<file path="src/rtl/mem_func_pkg.sv">
// mem_func_pkg: memory function codes, MEM FSM states and byte-enable helper.
package mem_func_pkg;
    localparam logic [2:0] BS = 3'd0, BU = 3'd1, HS = 3'd2, HU = 3'd3;
    localparam logic [2:0] WD = 3'd4, WL = 3'd5, WR = 3'd6, WC = 3'd7;

    typedef enum logic {IDLE = 1'b0, WAIT = 1'b1} state_t;

    function automatic logic [3:0] byte_en(input logic [2:0] f, input logic [1:0] a, input logic we);
        logic [3:0] be;
        be = 4'b1111;
        if (we) begin
            if (f == BS || f == BU) be = 4'b0001 << a;
            else if (f == HS || f == HU) be = a[1] ? 4'b1100 : 4'b0011;
            else if (f == WL) be = 4'b1100;
            else if (f == WR) be = 4'b0011;
        end
        return be;
    endfunction
endpackage

</file>
<file path="src/rtl/mem_align.sv">
// mem_align: store lane formatting, byte enables, load alignment and misalign check.
module mem_align
    import mem_func_pkg::*;
(
    input  logic [2:0]  func,
    input  logic [1:0]  addr,
    input  logic        we,
    input  logic [31:0] rt,
    input  logic [31:0] rdata,
    output logic [3:0]  be,
    output logic [31:0] wdata,
    output logic [31:0] rdata_al,
    output logic        misaligned
);
    logic is_b, is_h;

    assign is_b = func == BS || func == BU;
    assign is_h = func == HS || func == HU;
    assign be = byte_en(func, addr, we);
    assign wdata = is_b ? {4{rt[7:0]}} : is_h ? {2{rt[15:0]}} : rt;
    assign rdata_al = is_b ? rdata >> {addr, 3'b000} : is_h ? rdata >> {addr[1], 4'b0000} : rdata;
    // WC is a load-only word access; a store with WC is rejected like a misalignment
    assign misaligned = (is_h & addr[0]) | ((func == WD || func == WC) & |addr) | (func == WC & we);
endmodule

</file>
<file path="src/rtl/mem_stage.sv">
// mem_stage: MEM pipeline stage with req/ack data-memory port, timeout and MEM/WB register.
module mem_stage
    import mem_func_pkg::*;
#(
    parameter int TIMEOUT = 255
) (
    input  logic        clk,
    input  logic        nrst,
    input  logic        ex_valid,
    input  logic [31:0] ALUData,
    input  logic [31:0] RtData,
    input  logic [2:0]  Memfunc,
    input  logic        MemRead,
    input  logic        MemWrite,
    input  logic        MemtoReg,
    input  logic        RegWrite,
    input  logic [4:0]  WriteReg,
    output logic        dmem_req,
    output logic        dmem_we,
    output logic [31:0] dmem_addr,
    output logic [3:0]  dmem_be,
    output logic [31:0] dmem_wdata,
    input  logic [31:0] dmem_rdata,
    input  logic        dmem_ack,
    output logic        stall,
    output logic        wb_valid,
    output logic [31:0] wb_ALUData,
    output logic [31:0] wb_RtData,
    output logic [31:0] wb_MemData,
    output logic [2:0]  wb_Memfunc,
    output logic        wb_MemtoReg,
    output logic        wb_RegWrite,
    output logic [4:0]  wb_WriteReg,
    output logic        addr_error,
    output logic        bus_error
);
    localparam int CW = $clog2(TIMEOUT + 1);

    state_t        state;
    logic [CW-1:0] cnt;
    logic [31:0]   l_alu, l_rt;
    logic [2:0]    l_func;
    logic          l_we, l_mtr, l_rw;
    logic [4:0]    l_wr;
    logic          wb_rw;

    logic          idle, mem_op, legal, timeout, done, alu_op, cap;
    logic [31:0]   c_alu, c_rt;
    logic [2:0]    c_func;
    logic          c_we, c_mtr, c_rw;
    logic [4:0]    c_wr;
    logic [3:0]    al_be;
    logic [31:0]   al_wdata, rdata_al;
    logic          misaligned;

    // in WAIT every request field comes from the latched copy so the bus stays stable
    assign idle   = state == IDLE;
    assign c_alu  = idle ? ALUData : l_alu;
    assign c_rt   = idle ? RtData : l_rt;
    assign c_func = idle ? Memfunc : l_func;
    assign c_we   = idle ? MemWrite : l_we;
    assign c_mtr  = idle ? MemtoReg : l_mtr;
    assign c_rw   = idle ? RegWrite : l_rw;
    assign c_wr   = idle ? WriteReg : l_wr;

    mem_align u_align (
        .func(c_func), .addr(c_alu[1:0]), .we(c_we), .rt(c_rt), .rdata(dmem_rdata),
        .be(al_be), .wdata(al_wdata), .rdata_al(rdata_al), .misaligned(misaligned)
    );

    assign mem_op  = ex_valid & (MemRead | MemWrite);
    assign legal   = mem_op & ~misaligned;
    assign timeout = ~idle & ~dmem_ack & (cnt == CW'(TIMEOUT - 1));
    assign done    = (~idle | legal) & dmem_ack;
    assign alu_op  = idle & ex_valid & ~mem_op;
    assign cap     = done | alu_op;

    assign dmem_req    = nrst & (~idle | legal);
    assign dmem_we     = dmem_req & c_we;
    assign dmem_addr   = dmem_req ? {c_alu[31:2], 2'b00} : '0;
    assign dmem_be     = dmem_req ? al_be : '0;
    assign dmem_wdata  = dmem_req ? al_wdata : '0;
    assign stall       = nrst & ((idle & legal & ~dmem_ack) | (~idle & ~dmem_ack & ~timeout));
    assign wb_RegWrite = wb_rw & wb_valid;

    always_ff @(posedge clk or negedge nrst) begin
        if (!nrst) begin
            state <= IDLE;
            cnt <= '0;
            {l_alu, l_rt, l_func, l_we, l_mtr, l_rw, l_wr} <= '0;
            {wb_valid, wb_ALUData, wb_RtData, wb_MemData, wb_Memfunc, wb_MemtoReg, wb_rw, wb_WriteReg} <= '0;
            addr_error <= 1'b0;
            bus_error <= 1'b0;
        end else begin
            addr_error <= idle & mem_op & misaligned;
            bus_error <= timeout;
            wb_valid <= cap;
            if (cap) begin
                wb_ALUData <= c_alu;
                wb_RtData <= c_rt;
                wb_MemData <= (done & ~c_we) ? rdata_al : '0;
                wb_Memfunc <= c_func;
                wb_MemtoReg <= c_mtr;
                wb_rw <= c_rw;
                wb_WriteReg <= c_wr;
            end
            // cnt counts cycles the request has been on the bus, including the IDLE issue cycle
            if (idle & legal & ~dmem_ack) begin
                state <= WAIT;
                cnt <= CW'(1);
                l_alu <= ALUData;
                l_rt <= RtData;
                l_func <= Memfunc;
                l_we <= MemWrite;
                l_mtr <= MemtoReg;
                l_rw <= RegWrite;
                l_wr <= WriteReg;
            end else if (~idle & (dmem_ack | timeout)) begin
                state <= IDLE;
                cnt <= '0;
            end else if (~idle) begin
                cnt <= cnt + CW'(1);
            end
        end
    end
endmodule

</file>
<file path="config.mk">
export PLATFORM = asap7
export DESIGN_NAME = mem_stage
export DESIGN_NICKNAME = d
export VERILOG_FILES = /design/src/rtl/mem_func_pkg.sv /design/src/rtl/mem_align.sv /design/src/rtl/mem_stage.sv
export SDC_FILE = /design/constraint.sdc
export NUM_CORES = 1
export LEC_CHECK = 0
export BUFFER_PORTS_ARGS = -buffer_cell BUFx2_ASAP7_75t_R
export CORE_MARGIN = 1.5
export CORE_UTILIZATION = 40
export CORNER = WC
export CTS_CLUSTER_SIZE = 12
export DETAILED_ROUTE_END_ITERATION = 6
export SLEW_MARGIN = 10
export SYNTH_ARGS = -nofsm -noshare
export SYNTH_HDL_FRONTEND = slang
export SYNTH_HIERARCHICAL = 1
export SYNTH_MINIMUM_KEEP_SIZE = 0
export SYNTH_SLANG_ARGS = --single-unit
</file>
<file path="constraint.sdc">
# times in ps, capacitances in fF
create_clock -name clk -period 2100 [get_ports clk]
set_input_delay 210 -clock clk [delete_from_list [all_inputs] [get_ports clk]]
set_output_delay 210 -clock clk [all_outputs]
set_load 1 [all_outputs]
</file>
=== Word-level counts from Yosys, hierarchy flattened ===
Cells that the tools add are included.

* Eq/ne operators: 8
* Reduce and logical (&&, ||, !) cells: 7
* Shift operators: 3
* Bitwise gates (word level): 34
* Add/sub/neg operators: 1
* Multiplexer cells: 26

{| class="wikitable"
|+ Operator list
! operator !! number
|-
| two-way mux 32 bit || 9
|-
| >> shifter 32 x 5 -> 32 bit || 2
|-
| two-way mux 4 bit || 7
|-
| two-way mux 8 bit || 3
|-
| bitwise AND 1 bit || 21
|-
| equality test 3 bit (second input constant) || 4
|-
| adder 8 x 1 -> 8 bit (second input constant) || 1
|-
| equality test 8 bit (second input constant) || 1
|-
| bitwise OR 1 bit || 7
|-
| equality test 3 x 2 -> 1 bit (second input constant) || 2
|-
| inverter 1 bit || 6
|-
| two-way mux 1 bit || 5
|-
| two-way mux 5 bit || 1
|-
| left shift 1 x 2 -> 4 bit (first input constant) || 1
|-
| equality test 3 x 1 -> 1 bit (second input constant) || 1
|-
| logical NOT 3 bit || 1
|-
| logical OR 1 bit || 3
|-
| two-way mux 3 bit || 1
|-
| nonzero test 3 bit || 1
|-
| nonzero test 2 bit || 1
|-
| OR reduction 2 bit || 1
|}

* Word-level logic and storage cells: 98
* Input bits: 112
* Output and inout bits: 180
* Flip-flop bits (word level): 193

=== Depth between registers and ports, before layout ===
Gate-level depths: netlist of the first run.

* Word-level depth: 12
* Depth in mapped cells: 17
* Gate-level depth less buffers: 9

=== By module ===
Netlist of the first run, hierarchy kept.

{| class="wikitable"
|+ Modules (own cells, without submodules)
! module !! cells an instance !! area an instance (um2) !! sequential area each (um2) !! instances
|-
| mem_stage || 1002 || 145.785 || 73.162 || 1
|-
| mem_align || 252 || 23.780 || 0.000 || 1
|}

=== Least setup slack after synthesis of the first run ===
Ideal clock, no wire load.

* Kind: reg-to-output
* Start: reg state
* End: out dmem_wdata[22]
* Path slack: 1186.2 ps
* Cell stages (with the launch flop): 16
* Arrival time: 703.8 ps
* Buffers on the path: 8
* Data required time: 1890.0 ps
* Cell sequence: DFFASRHQNx1 BUFx4f BUFx2 BUFx2 AO21x1 BUFx6f INVx3 BUFx4f BUFx3 OAI21x1 AND4x1 OA21x2 NOR2x1 BUFx2 BUFx2 AND2x2

* Cells in the longest elaborated chain, start to end: 11

{| class="wikitable"
|+ Ends and longest elaborated chain
! item !! RTL line !! text
|-
| start, declared || mem_stage.sv:39 || <nowiki>state_t state;</nowiki>
|-
| start signal, assigned || mem_stage.sv:88 || <nowiki>state <= IDLE;</nowiki>
|-
| start signal, assigned || mem_stage.sv:109 || <nowiki>state <= WAIT;</nowiki>
|-
| start signal, assigned || mem_stage.sv:119 || <nowiki>state <= IDLE;</nowiki>
|-
| two-way mux 3 bit (*) || mem_stage.sv:60 || <nowiki>assign c_func = idle ? Memfunc : l_func;</nowiki>
|-
| named net c_func[1] || mem_stage.sv:49 || <nowiki>logic [2:0] c_func;</nowiki>
|-
| equality test 3 x 2 -> 1 bit or equality test 3 bit (tied branches) || mem_align.sv:18, mem_align.sv:23 ||
|-
| logical OR 1 bit, on equally long branches || mem_align.sv:18, mem_align.sv:23 ||
|-
| bitwise AND 1 bit || mem_align.sv:23 || <nowiki>assign misaligned = (is_h & addr[0]) | ((func == WD || func == WC) & |addr) | (func == WC & we);</nowiki>
|-
| bitwise OR 1 bit || mem_align.sv:23 ||
|-
| bitwise OR 1 bit (*) || mem_align.sv:23 ||
|-
| named net misaligned || mem_stage.sv:54 || <nowiki>logic misaligned;</nowiki>
|-
| inverter 1 bit (*) || mem_stage.sv:72 || <nowiki>assign legal = mem_op & ~misaligned;</nowiki>
|-
| bitwise AND 1 bit (*) || mem_stage.sv:72 ||
|-
| bitwise OR 1 bit (*) || mem_stage.sv:78 || <nowiki>assign dmem_req = nrst & (~idle | legal);</nowiki>
|-
| bitwise AND 1 bit (*) || mem_stage.sv:78 ||
|-
| named net dmem_req || mem_stage.sv:18 || <nowiki>output logic dmem_req,</nowiki>
|-
| two-way mux 32 bit (*) || mem_stage.sv:82 || <nowiki>assign dmem_wdata = dmem_req ? al_wdata : '0;</nowiki>
|-
| end, declared || mem_stage.sv:22 || <nowiki>output logic [31:0] dmem_wdata,</nowiki>
|}

Mark *: on every way through the listed nets, which the timed path passes. The rest lies on a longest branch.

=== Final worst setup path of the first run ===
* Start: reg state
* End: out dmem_wdata[11]

* Cells in the longest elaborated chain, start to end: 11

{| class="wikitable"
|+ Ends and longest elaborated chain
! item !! RTL line
|-
| two-way mux 3 bit (*) || mem_stage.sv:60
|-
| named net c_func[0] || mem_stage.sv:49
|-
| equality test 3 x 2 -> 1 bit or equality test 3 bit (tied branches) || mem_align.sv:18, mem_align.sv:23
|-
| logical OR 1 bit, on equally long branches || mem_align.sv:18, mem_align.sv:23
|-
| bitwise AND 1 bit || mem_align.sv:23
|-
| bitwise OR 1 bit || mem_align.sv:23
|-
| bitwise OR 1 bit (*) || mem_align.sv:23
|-
| named net misaligned || mem_stage.sv:54
|-
| inverter 1 bit (*) || mem_stage.sv:72
|-
| bitwise AND 1 bit (*) || mem_stage.sv:72
|-
| bitwise OR 1 bit (*) || mem_stage.sv:78
|-
| bitwise AND 1 bit (*) || mem_stage.sv:78
|-
| two-way mux 32 bit (*) || mem_stage.sv:82
|}

Marked as above.

==> results.yml, run 1 <==
pwr:
  switching_share: 0.348
  clockPowerShare: 0.158
  ir_drop_mv: 0.603
  p_int_uw: 282
  power_density_nw_per_um2: 2170
  p_sw_uw: 151
  leakagePower_uw: 1.95
  p_comb_frac: 0.470
  p_seq_frac: 0.373
finish:
  final_nets: 1758
  drive_above_1_share: 0.358
  syn2layout_area_growth_pct: 18.1
  fin_area_um2: 200
  n_antenna_cell: 0
global_route:
  grt_pass1_wl_um: 7230
  grt_pass1_vias: 11847
  track_usage: 0.103
  grt_overflow: 0
  grt_start_max_net_pins: 89
routing:
  dr_wl_m4_um: 581
  ant_nets: 0
  drtIter0Drc: 396
  drt_pass1_iterations: 6
  top_layer_used: "M5"
  vias: 13518
  wl_um: 4910
  m2_length_um: 1860
  wl_m3_um: 2150
  wl_per_cell_um: 2.72
  drt-vias-per-instance: 7.49
  drc: 0
worst_setup_path:
  worstPathArrival_ps: 1130
  startpoint_type: "flop"
  rrSetupSlack_ps: 926
  r2r_start: "state"
  worstPathMaxFanout: 67
  cp.required_ps: 1890
  r2r_end: "wb_MemData[3]"
  critPathKind: "reg -> out"
  cp-end-kind: "output port"
  r2r_cells: 13
logic_synthesis:
  synth-compound-area-share: 0.290
  synth_xor_area_frac: 0
  synth.distinct_cells: 41
  synthesis.area_um2: 170
  synth_top_area_cell: "DFFASRHQNx1"
  synth_cells: 1254
  seq_area_frac_synth: 0.431
  synth-main-ff-cell: "DFFASRHQNx1"
  yosysTopAreaCellShare: 0.431
  async_flop_share: 1.00
  synth-adder-area-share: 0
  synth-seq-cells: 193
  avgSynthCellArea_um2: 0.135
  yosysWarnings: 33
  synth-simple-area-share: 0.182
  synth_common_cells: "AO21x1, DFFASRHQNx1, NOR2x1"
  synth_area_leaders: "DFFASRHQNx1, AO21x1, NOR2x1, AND2x2, AO221x1"
  synth_comb_area_leader: "compound AO/OA/AOI/OAI gates"
  yosysMostFrequentCell: "AO21x1"
die:
  start_util: 0.407
  coreArea_um2: 417
  dieArea_um2: 556
  fp.dieW_um: 23.6
  dieHeight_um: 23.6
  io_pins: 292
  fp-row-count: 75
clock_network:
  cts_tree: "built"
  clock_path_buffers: 2
  clk_pin_slew_ps: 28
  cts_buffers: 17
  postCtsHoldBufs: 0
  clock-sinks: 193
  clock-root-buffer: "BUFx4"
  cts-resized-gates: 0
  postCtsSetupBuffers: 0
  h-tree-depth: 4
  clk_latency_ps: 131
sta:
  rsz0062_at_grt: "false"
  clock_skew_ps: 8.00
  setup_viol: 0
  slew_viol_final: 0
  timing.hold.ws_ps: 76.8
  final.setup.tns_ps: 0
  setup_ws_ps: 760
  fmax_ghz: 0.746
  relSlewSlack: 0.192
  hold_viol_final: 0
  worstMarginPinSlew_ps: 259
  fin_crit_sh: 0.638
  finalCriticalPeriod_ps: 1340
place:
  post-dp-hpwl_um: 3460
  gp_congestion: 0.563
  numPortBuffers: 289
  place_ws_ps: 891
  dpl_cell_area_um2: 195
run:
  maxCapViolCount: 0
min_path:
  holdCritPathClass: "in -> async"
status:
  status: "finished clean"
==> critical path, stage by stage (launching register included) <==
cell and delay (ps):
DFFASRHQNx1 88, BUFx5 97, BUFx3 140, NOR2x1 52
AO21x1 60, OR3x1 60, AND4x1 47, OA21x2 48
NOR2x1 111, BUFx2 158, AND2x2 67, BUFx2 32
==> flip-flops by register name, summed over array words and instances (netlist names), 3 cells and up <==
name         flops
l_func           3
wb_ALUData      32
cnt              8
wb_RtData       32
l_alu           32
wb_Memfunc       3
wb_MemData      32
l_wr             5
wb_WriteReg      5
l_rt            32
==> cells by family (layout without fill, tap and decap cells) <==
| family | count (synthesis) | after routing |
|---|---|---|
| buffers and inverters | 252 | 461 |
| AND/OR/NAND/NOR | 348 | 348 |
| AO/OA/AOI/OAI | 459 | 459 |
| other | 2 | 195 |
| flip-flops | 193 | 193 |
==> worst max path at each step <==
| stage | endpoint | start | slack, ps |
|---|---|---|---|
| finish | dmem_wdata[11] | state | 760 |
| CTS | dmem_wdata[23] | state | 746 |
| floorplan | dmem_wdata[22] | state | 1186 |
| global route | dmem_wdata[8] | state | 695 |
| detailed placement | dmem_wdata[23] | state | 891 |
| global placement | dmem_wdata[28] | state | 915 |
==> power by group through the flow <==
| stage | combinational, uW | clock (uW) | sequential, uW |
|---|---|---|---|
| floorplan | 156 | 0 | 162 |
| global placement | 203 | 0 | 163 |
| detailed placement | 204 | 0 | 164 |
| CTS | 205 | 69.5 | 162 |
| global route | 216 | 72.0 | 164 |
| finish | 204 | 68.5 | 162 |
==> final cells by class <==
cell class	instances	area (um2)
fill	2226	216
multi-input combinational	807	80.1
sequential	193	73.2
timing repair buffer	309	23.2
tie	195	8.53
inverter	123	5.54
clock buffer	24	4.68
tap	150	4.37
clock inverter	5	0.700
==> per-stage QoR <==
step | instances | utilization | power [uW]
floorplan | 1447 | - | 318
global placement | 1776 | 0.467 | 367
detailed placement | 1776 | 0.467 | 368
CTS | 1805 | 0.480 | 437
global route | 1806 | 0.481 | 452
finish | 1806 | 0.481 | 435
==> layer usage <==
metal  track usage  vias up
M1               -     4853
M2           0.241     7500
M3           0.185      945
M4          0.0432      220
M5          0.0453        0
M6               0        0
M7               0        -
==> cell usage in the layout (no fill, tap or decap), types with 2 or more instances in the layout <==
master and n:
BUFx2 295, AO21x1 223, DFFASRHQNx1 193, TIEHIx1 193, NOR2x1 154, AND2x2 132
INVx1 117, OA21x2 79, AO221x1 74, AO22x1 40, OR3x1 26, BUFx10 19
AND3x1 14, OAI21x1 8, OA22x2 8, AO22x2 8, OA211x2 7, NAND2x1 6
BUFx3 6, BUFx5 6, AO32x1 6, BUFx8 5, INVx2 3, AND4x1 3
INVx5 3, OR2x2 3, INVx3 2, AO21x2 2, OR4x2 2, OR2x4 2
TIELOx1 2, INVx4 2
(Power assumes the default switching activity.)
==> run 2: changes to the inputs <==
--- a/config.mk
+++ b/config.mk
@@ -11,6 +11,7 @@
 export CORNER = WC
 export CTS_CLUSTER_SIZE = 12
 export DETAILED_ROUTE_END_ITERATION = 6
+export PLACE_DENSITY = 0.65
 export SLEW_MARGIN = 10
 export SYNTH_ARGS = -nofsm -noshare
 export SYNTH_HDL_FRONTEND = slang
==> constraint.sdc (replaced) <==
# times in ps, capacitances in fF
create_clock -name clk -period 1100 [get_ports clk]
set_input_delay 110 -clock clk [delete_from_list [all_inputs] [get_ports clk]]
set_output_delay 110 -clock clk [all_outputs]
set_load 1 [all_outputs]
==> results.yml, run 2 (same netlist as run 1, synthesis figures left out) <==
place:
  post-dp-hpwl_um: 3420
  numPortBuffers: 289
  gp_congestion: 0.580
worst_setup_path:
  worstPathArrival_ps: 910
  worstPathCellList: "BUFx3 > NOR2x1 > AO21x1 > OR3x1 > AND4x1 > OA21x2 > NOR2x1 > BUFx2 > AND2x2 > BUFx2"
  cp-end-kind: "output port"
  r2r_cells: 9
  r2r_start: "state"
  critPathKind: "reg -> out"
  crit_buf_inv: 3
  crit_family: "buffers and inverters"
  worstPathMaxFanout: 54
  slowest_stage: "DFFASRHQNx1"
  startpoint_type: "flop"
  r2r_end: "wb_Memfunc[2]"
  slowest_delay_ps: 151
  rrSetupSlack_ps: 232
  cp.required_ps: 990
global_route:
  grt_overflow: 0
  grt_pass1_vias: 12165
  track_usage: 0.103
  grt_pass1_wl_um: 7230
  grt_start_max_net_pins: 108
finish:
  drive_above_1_share: 0.383
  syn2layout_area_growth_pct: 20.9
  n_antenna_cell: 0
  final_common_cell: "BUFx2"
  final_cell_mix: "BUFx2, AO21x1, DFFASRHQNx1, TIEHIx1, NOR2x1"
  fill_cells: 2251
  final_nets: 1823
die:
  fp-row-count: 75
  fp.dieW_um: 23.6
  start_util: 0.407
  coreArea_um2: 417
  dieHeight_um: 23.6
  io_pins: 292
  dieArea_um2: 556
routing:
  drc: 0
  wl_per_cell_um: 2.60
  wl_m3_um: 2240
  drt-vias-per-instance: 7.47
  ant_nets: 0
  vias: 13999
  m2_length_um: 1800
  dr_wl_m4_um: 585
  wl_um: 4870
  drt_pass1_iterations: 7
  drtIter0Drc: 512
pwr:
  ir_drop_mv: 1.22
  leakagePower_uw: 2.00
  power_density_nw_per_um2: 4030
  finalPower_uw: 826
run:
  maxCapViolCount: 0
min_path:
  hold_path_depth: 2
  worstHoldEndpoint: "l_rt[24]"
  holdCritPathClass: "in -> reg"
  hold_start: "RtData[24]"
sta:
  rsz0062_at_grt: "false"
  worstMarginPinSlew_ps: 272
  fmax_ghz: 0.980
  fin_crit_sh: 0.928
  finalCriticalPeriod_ps: 1020
  hold_viol_final: 0
  clock_skew_ps: 9.15
  setup_viol: 0
  final.setup.tns_ps: 0
  slew_viol_final: 0
  relSlewSlack: 0.150
clock_network:
  clock-sinks: 193
  clk_latency_ps: 132
  h-tree-depth: 4
  cts-resized-gates: 0
  clk_pin_slew_ps: 28
  cts_buffers: 17
  clock-root-buffer: "BUFx4"
  cts_tree: "built"
  clock_path_buffers: 2
status:
  status: "finished clean"
==> run 2: changes by cell type in the layout (fill, tap and decap cells not counted), sizes merged <==
cell and change:
BUF +61, INV +4, CKINVDC +2
==> run 2: cell type report <==
type / count / area, um2 / area share
multi-input cells: 807 / 80.1 / 0.391
flip-flops and latches: 193 / 73.2 / 0.357
repair buffers: 374 / 27.7 / 0.135
tie cells: 195 / 8.53 / 0.0416
inverters: 123 / 5.54 / 0.0270
well taps: 150 / 4.37 / 0.0213
clock buffers: 20 / 3.82 / 0.0186
clock inverters: 11 / 1.81 / 0.00882
==> run 2: how the worst max path moves through the flow <==
stage	startpoint	end	slack (ps)	depth (start not counted)
final	state	dmem_we	80	10
after global routing	state	dmem_we	36	10
after CTS	state	dmem_we	75	10
after detailed placement	state	dmem_we	224	10
after global placement	state	dmem_addr[11]	244	10
after floorplan	state	dmem_wdata[22]	286	15
==> run 2: per-layer routing <==
metal | part of all wire | track usage
M5 | 0.051 | 0.0437
M7 | 0 | 0
M3 | 0.46 | 0.190
M2 | 0.37 | 0.238
M4 | 0.12 | 0.0386
M6 | 0 | 0
==> run 2: repair_timing <==
item,4_1_cts,5_1_grt
hold buffers,6,58
setup buffers,0,0
endpoints found under the setup margin,0,0
endpoints found under the hold margin,34,58
==> run 2: stage by stage <==
| step | worst slack, ps | area (um2) | hold slack [ps] | utilization | cells |
|---|---|---|---|---|---|
| floorplan | 286 | 178 | 81.8 | - | 1447 |
| global placement | 244 | 195 | 103 | 0.467 | 1778 |
| detailed placement | 224 | 195 | 103 | 0.467 | 1778 |
| CTS | 74.6 | 201 | 0.0788 | 0.482 | 1815 |
| global route | 35.9 | 205 | 0.00472 | 0.492 | 1873 |
| finish | 79.6 | 205 | 10.9 | 0.492 | 1873 |
==> run 2: where the power goes <==
| group | switching, uW | total [uW] | internal [uW] |
|---|---|---|---|
| Sequential | 42.6 | 310 | 266 |
| Clock | 64.9 | 127 | 61.7 |
| Combinational | 187 | 390 | 202 |
